`config.mk`:
```
export PLATFORM = ihp-sg13g2
export DESIGN_NAME = bcd_stopwatch_ctrl_flat
export DESIGN_NICKNAME = d
export VERILOG_FILES = /design/src/rtl/bcd_pkg.sv /design/src/rtl/bcd_stopwatch_ctrl_if.sv /design/src/rtl/bcd_digit.sv /design/src/rtl/bcd_stopwatch_ctrl.sv /design/src/flat_wrapper.sv
export SDC_FILE = /design/constraint.sdc
export NUM_CORES = 1
export LEC_CHECK = 0
export BUFFER_PORTS_ARGS = -buffer_cell sg13g2_buf_2
export CORE_MARGIN = 35
export CORE_UTILIZATION = 51
export DETAILED_ROUTE_END_ITERATION = 6
export PLACE_DENSITY_LB_ADDON = 0.1
export SLEW_MARGIN = 15
export SYNTH_ARGS = -nofsm -noshare
export SYNTH_HDL_FRONTEND = slang
export SYNTH_SLANG_ARGS = --single-unit
```
`constraint.sdc`:
```
create_clock -name clk -period 2.8 [get_ports clk]
set_input_delay 0 -clock clk [delete_from_list [all_inputs] [get_ports clk]]
set_output_delay 0 -clock clk [all_outputs]
set_load 0.01 [all_outputs]
```
`src/rtl/bcd_pkg.sv`:
```
// rtl/bcd_pkg.sv - shared state encoding and BCD constants for the stopwatch controller.
package bcd_pkg;

    typedef enum logic [1:0] {
        ST_IDLE  = 2'd0,
        ST_RUN   = 2'd1,
        ST_PAUSE = 2'd2,
        ST_OVF   = 2'd3
    } state_e;

    localparam logic [3:0] BCD_MAX = 4'd9;

    function automatic logic digit_at_max(input logic [3:0] d);
        return d == BCD_MAX;
    endfunction

endpackage

```
`src/rtl/bcd_stopwatch_ctrl_if.sv`:
```
// rtl/bcd_stopwatch_ctrl_if.sv - control requests and count/status outputs of the stopwatch.
interface bcd_stopwatch_ctrl_if #(
    parameter int DIGITS = 4
);

    logic                  start;
    logic                  stop;
    logic                  clear;
    logic                  lap;
    logic [4*DIGITS-1:0]   count;
    logic [4*DIGITS-1:0]   lap_count;
    logic                  lap_valid;
    logic                  running;
    logic                  overflow;

    modport master (
        output start,
        output stop,
        output clear,
        output lap,
        input  count,
        input  lap_count,
        input  lap_valid,
        input  running,
        input  overflow
    );

    modport slave (
        input  start,
        input  stop,
        input  clear,
        input  lap,
        output count,
        output lap_count,
        output lap_valid,
        output running,
        output overflow
    );

endinterface

```
`src/rtl/bcd_digit.sv`:
```
// rtl/bcd_digit.sv - one decimal digit 0..9 with synchronous clear and ripple carry out.
module bcd_digit
    import bcd_pkg::*;
(
    input  logic       clk,
    input  logic       rst,
    input  logic       clr,
    input  logic       inc,
    output logic [3:0] digit,
    output logic       carry
);

    logic [3:0] digit_q;
    logic [3:0] digit_d;

    always_comb begin
        digit_d = digit_q;
        if (clr) begin
            digit_d = 4'd0;
        end else if (inc) begin
            digit_d = digit_at_max(digit_q) ? 4'd0 : digit_q + 4'd1;
        end
    end

    always_ff @(posedge clk or posedge rst) begin
        if (rst) begin
            digit_q <= 4'd0;
        end else begin
            digit_q <= digit_d;
        end
    end

    assign digit = digit_q;
    // Carry is combinational so the next digit steps on the same edge.
    assign carry = inc & digit_at_max(digit_q);

endmodule

```
`src/rtl/bcd_stopwatch_ctrl.sv`:
```
// rtl/bcd_stopwatch_ctrl.sv - run/pause/overflow stopwatch: prescaler, cascaded BCD digits, lap snapshot.
module bcd_stopwatch_ctrl
    import bcd_pkg::*;
#(
    parameter int DIGITS   = 4,
    parameter int TICK_DIV = 100000
) (
    input  logic                 clk,
    input  logic                 rst,
    bcd_stopwatch_ctrl_if.slave  sw
);

    localparam int             PW         = $clog2(TICK_DIV);
    localparam logic [PW-1:0]  PRESC_LAST = PW'(TICK_DIV - 1);

    state_e                state_q;
    state_e                state_d;
    logic [PW-1:0]         presc_q;
    logic [PW-1:0]         presc_d;
    logic [4*DIGITS-1:0]   lap_count_q;
    logic [4*DIGITS-1:0]   lap_count_d;
    logic                  lap_valid_q;
    logic                  lap_valid_d;

    logic [4*DIGITS-1:0]   count_w;
    logic [DIGITS:0]       inc_w;
    logic                  tick;
    logic                  all_max;

    always_comb begin
        all_max = 1'b1;
        for (int i = 0; i < DIGITS; i++) begin
            if (!digit_at_max(count_w[4*i +: 4])) begin
                all_max = 1'b0;
            end
        end
    end

    assign tick     = (state_q == ST_RUN) && (presc_q == PRESC_LAST);
    // A tick at all-9s saturates instead of wrapping; clear always wins.
    assign inc_w[0] = tick && !sw.clear && !all_max;

    for (genvar i = 0; i < DIGITS; i++) begin : g_digit
        bcd_digit u_digit (
            .clk   (clk),
            .rst   (rst),
            .clr   (sw.clear),
            .inc   (inc_w[i]),
            .digit (count_w[4*i +: 4]),
            .carry (inc_w[i+1])
        );
    end

    always_comb begin
        state_d     = state_q;
        presc_d     = presc_q;
        lap_count_d = lap_count_q;
        lap_valid_d = 1'b0;
        if (sw.clear) begin
            state_d     = ST_IDLE;
            presc_d     = '0;
            lap_count_d = '0;
        end else begin
            if (sw.lap && (state_q != ST_IDLE)) begin
                lap_count_d = count_w;
                lap_valid_d = 1'b1;
            end
            case (state_q)
                ST_IDLE: begin
                    if (sw.start && !sw.stop) begin
                        state_d = ST_RUN;
                    end
                end
                ST_RUN: begin
                    presc_d = tick ? '0 : presc_q + PW'(1);
                    if (tick && all_max) begin
                        state_d = ST_OVF;
                    end else if (sw.stop) begin
                        state_d = ST_PAUSE;
                    end
                end
                ST_PAUSE: begin
                    if (sw.start && !sw.stop) begin
                        state_d = ST_RUN;
                    end
                end
                ST_OVF: begin
                    state_d = ST_OVF;
                end
                default: begin
                    state_d = ST_IDLE;
                end
            endcase
        end
    end

    always_ff @(posedge clk or posedge rst) begin
        if (rst) begin
            state_q     <= ST_IDLE;
            presc_q     <= '0;
            lap_count_q <= '0;
            lap_valid_q <= 1'b0;
        end else begin
            state_q     <= state_d;
            presc_q     <= presc_d;
            lap_count_q <= lap_count_d;
            lap_valid_q <= lap_valid_d;
        end
    end

    // The top digit's carry can never fire because increments stop at all-9s.
    assert property (@(posedge clk) disable iff (rst) !inc_w[DIGITS]);

    assign sw.count     = count_w;
    assign sw.lap_count = lap_count_q;
    assign sw.lap_valid = lap_valid_q;
    assign sw.running   = (state_q == ST_RUN);
    assign sw.overflow  = (state_q == ST_OVF);

endmodule

```
`src/flat_wrapper.sv`:
```
// flat-port wrapper written by rule: the top's interface ports become plain ports
module bcd_stopwatch_ctrl_flat import bcd_pkg::*;
#(
    parameter int DIGITS   = 4,
    parameter int TICK_DIV = 100000
)
  (clk, rst, sw_start, sw_stop, sw_clear, sw_lap, sw_count, sw_lap_count, sw_lap_valid, sw_running, sw_overflow);
  bcd_stopwatch_ctrl_if #(.DIGITS(DIGITS)) sw_i ();
  input  logic clk;
  input  logic rst;
  input wire logic [$bits(sw_i.start)-1:0] sw_start;
  input wire logic [$bits(sw_i.stop)-1:0] sw_stop;
  input wire logic [$bits(sw_i.clear)-1:0] sw_clear;
  input wire logic [$bits(sw_i.lap)-1:0] sw_lap;
  output wire logic [$bits(sw_i.count)-1:0] sw_count;
  output wire logic [$bits(sw_i.lap_count)-1:0] sw_lap_count;
  output wire logic [$bits(sw_i.lap_valid)-1:0] sw_lap_valid;
  output wire logic [$bits(sw_i.running)-1:0] sw_running;
  output wire logic [$bits(sw_i.overflow)-1:0] sw_overflow;
  assign sw_i.start = sw_start;
  assign sw_i.stop = sw_stop;
  assign sw_i.clear = sw_clear;
  assign sw_i.lap = sw_lap;
  assign sw_count = sw_i.count;
  assign sw_lap_count = sw_i.lap_count;
  assign sw_lap_valid = sw_i.lap_valid;
  assign sw_running = sw_i.running;
  assign sw_overflow = sw_i.overflow;
  bcd_stopwatch_ctrl #(.DIGITS(DIGITS), .TICK_DIV(TICK_DIV)) u_core (.clk(clk), .rst(rst), .sw(sw_i));
endmodule
```
==> results of run 1 <==
-- state kept, by name, summed over array words and instances, names as in the netlist --
name                          count
u_core.sw.lap_valid               1
u_core.state_q                    2
u_core.presc_q                   17
u_core.g_digit.u_digit.digit     16
u_core.sw.lap_count              16
-- metrics by stage --
stage               util, %  hold WS (ps)  instances
global route          59.37         21.26        360
detailed placement    57.36         186.6        345
global placement      57.36         183.2        345
floorplan                 -         121.6        293
finish                59.37         23.99        360
CTS                   59.37         5.741        360
-- layer usage --
layer   global-route usage, %  vias up  part of all wire, %
Metal3                  7.030       33                   46
Metal1                      -     1180                    -
Metal4                      0        2                  1.8
Metal5                      0        -                0.033
Metal2                  10.88     1001                   53
-- repair_timing --
action | 4_1_cts | 5_1_grt
endpoints found under the hold margin | 2 | 0
resized for setup | 0 | 0
setup buffers | 0 | 0
hold buffers | 2 | 0
-- how the worst max path moves through the flow --
stage	to	slack, ps	cells after the start
after CTS	u_core.g_digit[3].u_digit.digit[0]$_DFFE_PP0P_	1150	7
final	u_core.g_digit[3].u_digit.digit[0]$_DFFE_PP0P_	1170	7
after global routing	u_core.g_digit[3].u_digit.digit[0]$_DFFE_PP0P_	980	7
after global placement	u_core.g_digit[2].u_digit.digit[1]$_DFFE_PP0P_	1260	7
after floorplan	u_core.g_digit[2].u_digit.digit[0]$_DFFE_PP0P_	1560	7
after detailed placement	u_core.g_digit[3].u_digit.digit[0]$_DFFE_PP0P_	1170	7
-- cell usage after synthesis (all sizes together) --
cell type / instances
dfrbpq: 52
nor2: 32
inv: 25
a21oi: 17
a22oi: 17
nor2b: 17
nand2: 16
buf: 14
nor3: 12
nand3: 11
o21ai: 9
mux2: 8
nand2b: 8
xor2: 8
and2: 7
nor4: 7
and4: 6
nand4: 6
or3: 4
and3: 3
or2: 3
or4: 3
xnor2: 3
a21o: 2
a221oi: 2
nand3b: 1
-- cell type report --
cell class                      instances  area [µm²]
Multi-Input combinational cell        202        2047
Fill cell                             518        3741
Sequential cell                        52        2547
Clock inverter                          4       21.77
Timing Repair Buffer                   68       584.2
Inverter                               25       136.1
Clock buffer                            9       130.6
-- report_power, final --
part	internal (mW)	switching (mW)
logic	0.0165	0.0294
registers	1.01	0.00388
clock network	0.123	0.158
total	1.15	0.191
-- cells by family (layout without fill, tap and decap cells) --
logic type	count (synthesis)	after routing	share of synthesized area (%)
xor+xnor	11	11	3.284
flops	52	52	52.39
compound gates	47	47	9.764
simple gates	136	136	26.05
buf+inv	39	106	5.523
mux	8	8	2.985
-- tightest hold or removal path: cells and delay by family --
family / cells / cell delay [ps]
AND/OR/NAND/NOR: 2 / 110
buffers and inverters: 1 / 70
AO/OA/AOI/OAI: 1 / 50
==> results.py, run 1 <==
metrics = {
    "status": {
        "status": "finished, final reports clean",
    },
    "floorplanning": {
        "io_pins": 41,
        "core.rowCount": 25,
        "tap-cell-count": 0,
        "start_util_pct": 52.81,
        "die-height_um": 167.6,
        "core_area_um2": 9208,
        "dieArea_um2": 28100,
        "die_x_um": 167.6,
    },
    "drt": {
        "drt_wl_total_mm": 9.093,
        "drc_errors": 0,
        "wl_metal3_mm": 4.154,
        "wl_per_cell_um": 25.26,
        "vias_per_cell": 6.156,
        "first_iter_violations": 122,
        "dr.pass1.iters": 4,
        "wl_metal2_mm": 4.774,
        "route.vias.total": 2216,
        "ant_nets": 0,
        "wl_metal4_um": 161,
    },
    "run": {
        "maxCapViolCount": 0,
    },
    "clock_network": {
        "tritoncts": "done",
        "cts_max_level": 3,
        "clock_latency_ps": 230,
        "clock-sinks": 52,
        "cts_root_buffer": "buf_4",
        "clkSlewWorstSetupHoldPaths_ps": 50,
        "clockBufferDepth": 2,
        "numCtsBuffers": 9,
    },
    "timing": {
        "tightest_slew_ps": 307.3,
        "clock.fmax_mhz": 612.3,
        "rsz0062_at_grt": "no",
        "setup_viol": 0,
        "finalSetupTns_ps": 0,
        "skew_ps": 4.733,
        "hold_viol": 0,
        "relSlewSlack_pct": 87.74,
        "min_period_ps": 1633,
        "fin_crit_sh_pct": 58.33,
        "drv_fanout": 0,
        "finalMaxSlewViolations": 0,
        "fin_ws_ps": 1167,
    },
    "worst_hold_path": {
        "hold_class": "primary input to flop",
        "hold_end": "u_core.state_q[0]$_DFFE_PP0P_",
        "whs_path_depth": 4,
        "worstHoldStart": "sw_stop",
    },
    "pwr": {
        "p_leak_nw": 252.5,
        "finalPower_mw": 1.339,
        "power_density_nw_per_um2": 244.9,
        "ir_drop_mv": 2.520,
    },
    "critical_path": {
        "timing.rr.start": "u_core.presc_q[2]$_DFFE_PP0P_",
        "startpoint_type": "flop",
        "worstSetupEndpointType": "flop",
        "critical_path_peak_fanout": 6,
        "worstPathCellList": "nand3_1, nor3_2, nand3_1, buf_1, buf_1, nor3_1, mux2_1",
        "startpoint": "u_core.presc_q[2]$_DFFE_PP0P_",
        "critPathKind": "flop to flop",
        "path_buf_inv": 2,
        "slowest_delay_ps": 240,
        "crit_slowest_cell": "nand3_1",
        "required_ps": 2920,
        "rrSetupSlack_ps": 1170,
        "r2r-end": "u_core.g_digit[3].u_digit.digit[0]$_DFFE_PP0P_",
        "cp_top_family": "simple AND/OR/NAND/NOR gates",
        "worst_ep_arrival_time_ps": 1750,
        "reg2regPathDepth": 7,
    },
    "global_routing": {
        "track_usage_pct": 4.382,
        "grt_max_degree": 9,
        "grt_pass1_wl_mm": 14.34,
        "grt_overflow": 0,
        "grt_pass1_vias": 2235,
        "antenna_found_initial": 0,
    },
    "cells_and_area": {
        "drive_above_1_share_pct": 14.17,
        "mostFrequentLayoutCell": "dfrbpq_1",
        "diodes": 0,
        "final_nets": 364,
        "fin_area_um2": 5467,
        "layout_common_cells": "52 x dfrbpq_1, 40 x buf_2, 32 x nor2_1, 29 x inv_1, 26 x buf_1",
        "area_delta_synth_final_pct": 12.43,
    },
    "logic_synthesis": {
        "synthTopCellsByArea": "dfrbpq_1 52%, nor2_1 4.8%, a22oi_1 3.8%",
        "yosysSeqAreaShare_pct": 52.39,
        "syn_avg_cell_area_um2": 16.60,
        "ys_ff_latch": 52,
        "synth_area_leader_cell": "dfrbpq_1",
        "synth-warning-count": 1,
        "synth_nets": 299,
        "synthCells": 293,
        "synth_area_um2": 4863,
        "netlist.area_leader.share_pct": 52.39,
        "ys_types": 31,
    },
    "place": {
        "numPortBuffers": 40,
        "routabilityCongestion": 0.4974,
        "place_area_um2": 5282,
        "dp_hpwl_mm": 7.188,
        "preCtsSetupSlack_ps": 1174,
    },
}
(Power assumes the default switching activity.)
==> inputs of run 2 (changes only) <==
clock period = 1.6 ns   (was 2.8 ns; I/O delays follow)
==> run 2 against run 1 <==
Effect of this change: combinational power rose by 83%; utilization rose by 0.77 points; sequential share of layout area down 0.60 points; critical path type unchanged; largest cell class unchanged.
==> results.py, run 2 (synthesis results as in run 1) <==
metrics = {
    "status": {
        "status": "finished, final reports clean",
    },
    "drt": {
        "dr.pass1.iters": 4,
        "drt_wl_total_mm": 9.248,
        "drc_errors": 0,
        "ant_nets": 0,
        "maxUsedRoutingLayer": "Metal4",
        "route.vias.total": 2240,
        "wl_metal2_mm": 4.877,
        "wl_metal3_mm": 4.307,
        "wl_metal4_um": 63,
        "first_iter_violations": 59,
        "wl_per_cell_um": 25.06,
        "vias_per_cell": 6.070,
    },
    "clock_network": {
        "clkSlewWorstSetupHoldPaths_ps": 50,
        "cts_root_buffer": "buf_4",
        "cts_max_level": 3,
        "clock-sinks": 52,
        "clockBufferDepth": 2,
        "tritoncts": "done",
        "clock_latency_ps": 240,
        "numCtsBuffers": 9,
        "ctsResizeCount": 0,
    },
    "pwr": {
        "power_density_nw_per_um2": 424.1,
        "pwr-share-seq_pct": 75.4,
        "intPower_mw": 2.010,
        "p_leak_nw": 252.5,
        "clkPwrFrac_pct": 21.0,
        "ir_drop_mv": 3.357,
        "p_switching_uw": 338.5,
        "power_frac_comb_pct": 3.6,
        "swShare_pct": 14.42,
    },
    "critical_path": {
        "startpoint_type": "flop",
        "rrSetupSlack_ps": 160,
        "crit_path_frequent_cell": "buf_1",
        "required_ps": 1720,
        "worst_ep_arrival_time_ps": 1570,
        "critical_path_peak_fanout": 8,
        "worstPathCellList": "and2_1, and4_1, nand3_1, buf_1, buf_1, nor3_1, mux2_1",
        "crit_slowest_cell": "dfrbpq_1",
        "cp_top_family": "simple AND/OR/NAND/NOR gates",
        "path_buf_inv": 2,
        "critPathKind": "flop to flop",
        "slowest_delay_ps": 240,
        "worstSetupEndpointType": "flop",
    },
    "cells_and_area": {
        "area_delta_synth_final_pct": 13.88,
        "drive_above_1_share_pct": 14.63,
        "regMostFlops": "u_core.presc_q",
        "largest_reg_flops": 17,
        "final_nets": 373,
        "diodes": 0,
        "layout_common_cells": "52 x dfrbpq_1, 43 x buf_2, 32 x nor2_1, 32 x buf_1, 29 x inv_1",
        "mostFrequentLayoutCell": "dfrbpq_1",
        "fill_cells": 485,
    },
    "global_routing": {
        "grt_overflow": 0,
        "grt_max_degree": 9,
        "antenna_found_initial": 0,
        "grt_pass1_vias": 2294,
        "grt_pass1_wl_mm": 14.56,
        "track_usage_pct": 4.413,
    },
    "floorplanning": {
        "die_x_um": 167.6,
        "core.rowCount": 25,
        "die-height_um": 167.6,
        "tap-cell-count": 0,
        "dieArea_um2": 28100,
        "start_util_pct": 52.81,
        "core_area_um2": 9208,
        "io_pins": 41,
    },
    "timing": {
        "tightest_slew_ps": 350.3,
        "rsz0062_at_grt": "no",
        "skew_ps": 7.781,
        "setup_viol": 0,
        "finalSetupTns_ps": 0,
        "clock.fmax_mhz": 692.8,
        "whs_ps": 3.959,
        "drv_fanout": 0,
        "relSlewSlack_pct": 86.03,
        "finalMaxSlewViolations": 0,
        "hold_viol": 0,
        "fin_crit_sh_pct": 90.21,
        "min_period_ps": 1443,
    },
    "place": {
        "routabilityCongestion": 0.4950,
        "dp_hpwl_mm": 7.315,
        "numPortBuffers": 40,
    },
    "run": {
        "maxCapViolCount": 0,
    },
    "worst_hold_path": {
        "hold_class": "primary input to flop",
    },
}
run 2: metal layers:
metal   global-route usage [%]  vias up
Metal5                       0        -
Metal4                       0        0
Metal3                   7.263       16
Metal2                   10.73     1023
Metal1                       -     1201
run 2: layout make-up:
class / count / area, µm² / share of cell area, %
Timing Repair Buffer: 77 / 655.0 / 11.83
Multi-Input combinational cell: 202 / 2047 / 36.96
Inverter: 25 / 136.1 / 2.457
Clock inverter: 4 / 21.77 / 0.3932
Sequential cell: 52 / 2547 / 46.00
Clock buffer: 9 / 130.6 / 2.359
run 2: power by group through the flow:
stage,clock network (mW),registers (mW),logic (mW)
final,0.494,1.77,0.0840
after global routing,0.547,1.77,0.0930
after CTS,0.510,1.77,0.0842
after detailed placement,0,1.80,0.0809
after global placement,0,1.80,0.0799
after floorplan,0,1.80,0.0507
run 2: path summary, 6_finish.rpt:
kind                                                    startpoint                                             end  cells after the start
worst max-delay path                 u_core.presc_q[9]$_DFFE_PP0P_  u_core.g_digit[0].u_digit.digit[2]$_DFFE_PP0P_                      7
worst min-delay path                                       sw_stop                   u_core.state_q[0]$_DFFE_PP0P_                      4
worst max register to register       u_core.presc_q[9]$_DFFE_PP0P_  u_core.g_digit[0].u_digit.digit[2]$_DFFE_PP0P_                      7
worst min register to register  u_core.sw.lap_count[6]$_DFFE_PP0P_              u_core.sw.lap_count[6]$_DFFE_PP0P_                      2
max in group asynchronous                                      rst  u_core.g_digit[1].u_digit.digit[2]$_DFFE_PP0P_                      4
min in group asynchronous                                      rst                   u_core.state_q[1]$_DFFE_PP0P_                      2
run 2: worst min-delay path, stage by stage:
cell and delay, ps:
buf_2 60, nand2b_1 50, a21oi_1 50, nor3_1 40
run 2: timing repair:
| item | in CTS | in global routing |
|---|---|---|
| hold buffers | 2 | 0 |
| setup buffers | 0 | 0 |
| hold endpoints to repair | 4 | 0 |
run 2: per-stage QoR:
step	setup WS [ps]	area [µm²]	power [mW]	instances	util, %
6_report	156.7	5538	2.348	369	60.14
5_1_grt	65.54	5538	2.409	369	60.14
4_1_cts	164.3	5538	2.364	369	60.14
3_5_place_dp	183.3	5352	1.876	354	58.13
3_3_place_gp	190.4	5352	1.875	354	58.13
2_1_floorplan	358.3	4863	1.846	293	-
==> inputs of run 3 (changes only) <==
CORE_MARGIN = 20   (was 35)
==> run 3 against run 2 <==
Effect of this change: wire length shrank 7.1%; final area grew 1.0%; via count shrank 0.31%; register-to-register slack lost 60 ps; clock power is essentially flat; critical path depth is the same; sequential share of layout area shrank 0.46 points; largest power group unchanged; maximum frequency shrank 4.3%; sequential cell count is the same; total power is essentially flat.
==> results.py, run 3 (synthesis results as in run 1) <==
metrics = {
    "cells_and_area": {
        "drive_above_1_share_pct": 15.59,
        "fin_cells": 372,
        "final_nets": 376,
        "area_delta_synth_final_pct": 15.04,
        "layout_common_cells": "52 x dfrbpq_1, 41 x buf_2, 35 x buf_1, 32 x nor2_1, 29 x inv_1",
        "fill_cells": 501,
        "diodes": 0,
        "final_util_pct": 60.75,
        "largest_reg_flops": 17,
        "multiInputGateArea_um2": 2068,
        "mostFrequentLayoutCell": "dfrbpq_1",
        "regMostFlops": "u_core.presc_q",
        "seqCellArea_um2": 2547,
    },
    "place": {
        "dp_hpwl_mm": 6.629,
        "numPortBuffers": 40,
        "dp_cells": 352,
        "routabilityCongestion": 0.5134,
    },
    "drt": {
        "first_iter_violations": 158,
        "vias_per_cell": 6.003,
        "drt_wl_total_mm": 8.593,
        "dr.pass1.iters": 4,
        "route.vias.total": 2233,
        "ant_nets": 0,
        "wl_per_cell_um": 23.10,
        "drc_errors": 0,
    },
    "floorplanning": {
        "core_area_um2": 9208,
        "core.rowCount": 25,
        "start_util_pct": 52.81,
        "die-height_um": 137.6,
        "tap-cell-count": 0,
        "dieArea_um2": 18950,
        "io_pins": 41,
        "die_x_um": 137.6,
    },
    "pwr": {
        "ir_drop_mv": 3.015,
        "power_density_nw_per_um2": 419.4,
        "p_leak_nw": 247.4,
    },
    "global_routing": {
        "track_usage_pct": 6.189,
        "antenna_found_initial": 0,
        "grt_pass1_wl_mm": 13.49,
        "grt.metal4_usage_pct": 0,
        "grt_pass1_vias": 2260,
        "grt_overflow": 0,
        "grt_use_metal3_pct": 9.939,
        "grt_max_degree": 9,
        "grtUsagemetal2_pct": 15.47,
        "busiest_layer": "Metal2",
    },
    "clock_network": {
        "numCtsBuffers": 9,
        "clock_latency_ps": 240,
        "cts_max_level": 3,
        "tritoncts": "done",
        "clock-sinks": 52,
        "clkSlewWorstSetupHoldPaths_ps": 50,
        "clockBufferDepth": 2,
        "cts_root_buffer": "buf_4",
    },
    "timing": {
        "setup_viol": 0,
        "relSlewSlack_pct": 85.93,
        "clock.fmax_mhz": 663.3,
        "tightest_slew_ps": 352.8,
        "finalMaxSlewViolations": 0,
        "min_period_ps": 1508,
        "fin_crit_sh_pct": 94.23,
        "hold_viol": 0,
        "drv_fanout": 0,
        "skew_ps": 6.070,
    },
    "status": {
        "status": "finished, final reports clean",
    },
    "critical_path": {
        "timing.rr.start": "u_core.presc_q[9]$_DFFE_PP0P_",
        "critPathKind": "flop to flop",
        "worst_ep_arrival_time_ps": 1630,
        "crit_end": "u_core.state_q[0]$_DFFE_PP0P_",
        "required_ps": 1720,
        "startpoint_type": "flop",
        "slowest_delay_ps": 380,
        "crit_slowest_cell": "dlygate4sd3_1",
        "r2r-end": "u_core.state_q[0]$_DFFE_PP0P_",
        "critical_path_peak_fanout": 7,
        "rrSetupSlack_ps": 90,
        "worstSetupEndpointType": "flop",
        "worstPathCellList": "and2_2, and4_1, and3_1, buf_4, a21oi_1, nor3_1, dlygate4sd3_1",
        "reg2regPathDepth": 7,
        "startpoint": "u_core.presc_q[9]$_DFFE_PP0P_",
    },
    "run": {
        "maxCapViolCount": 0,
    },
    "worst_hold_path": {
        "hold_class": "primary input to flop",
    },
}
## run 3: cell count changes in the layout (fill, tap and decap cells not counted), sizes merged
cell / delta
dlygate4sd3: +1
buf: +2
## run 3: what timing repair did
action	CTS	global route
gates resized for setup	0	6
hold buffers	3	0
setup buffers	0	4
hold endpoints to repair	5	0
setup endpoints to repair	0	1
## run 3: routing by layer
metal | vias up | wire length (µm)
Metal2 | 1009 | 4658
Metal5 | - | 0
Metal3 | 21 | 3849
Metal1 | 1203 | -
Metal4 | 0 | 85
## run 3: how the worst min path moves through the flow
stage,from,endpoint,depth (start not counted)
2_1_floorplan,sw_start,u_core.state_q[0]$_DFFE_PP0P_,2
3_3_place_gp,sw_start,u_core.state_q[0]$_DFFE_PP0P_,3
3_5_place_dp,sw_start,u_core.state_q[0]$_DFFE_PP0P_,3
4_1_cts,sw_stop,u_core.state_q[1]$_DFFE_PP0P_,4
5_1_grt,sw_stop,u_core.state_q[1]$_DFFE_PP0P_,4
6_report,sw_stop,u_core.state_q[1]$_DFFE_PP0P_,4
## run 3: report_power, final
part	switching, mW	total [mW]	internal, mW
logic	0.0528	0.0834	0.0305
clock network	0.277	0.492	0.215
registers	0.00660	1.77	1.76
## run 3: area by class of cell
cell class                 instances  area share [%]
clock buffer                       9           2.335
sequential                        52           45.54
inverter                          25           2.433
timing repair buffer              80           12.33
multi-input combinational        202           36.98
clock inverter                     4          0.3892
## run 3: critical path, delay by kind of cell, from the launching register on
| kind | cells | cell delay, ps |
|---|---|---|
| AND/OR/NAND/NOR | 4 | 580 |
| flip-flops | 1 | 230 |
| buffers and inverters | 2 | 510 |
| AO/OA/AOI/OAI | 1 | 70 |
## run 3: metrics by stage
stage	power, mW	worst slack [ps]	hold WS (ps)	setup TNS [ps]	area, µm²
after floorplan	1.846	358.3	121.6	0	4863
after global placement	1.873	220.8	199.1	0	5336
after detailed placement	1.875	191.0	196.7	0	5336
after CTS	2.364	61.78	37.16	0	5538
after global routing	2.412	-2.864	35.28	-5.152	5594
final	2.346	92.38	41.70	0	5594
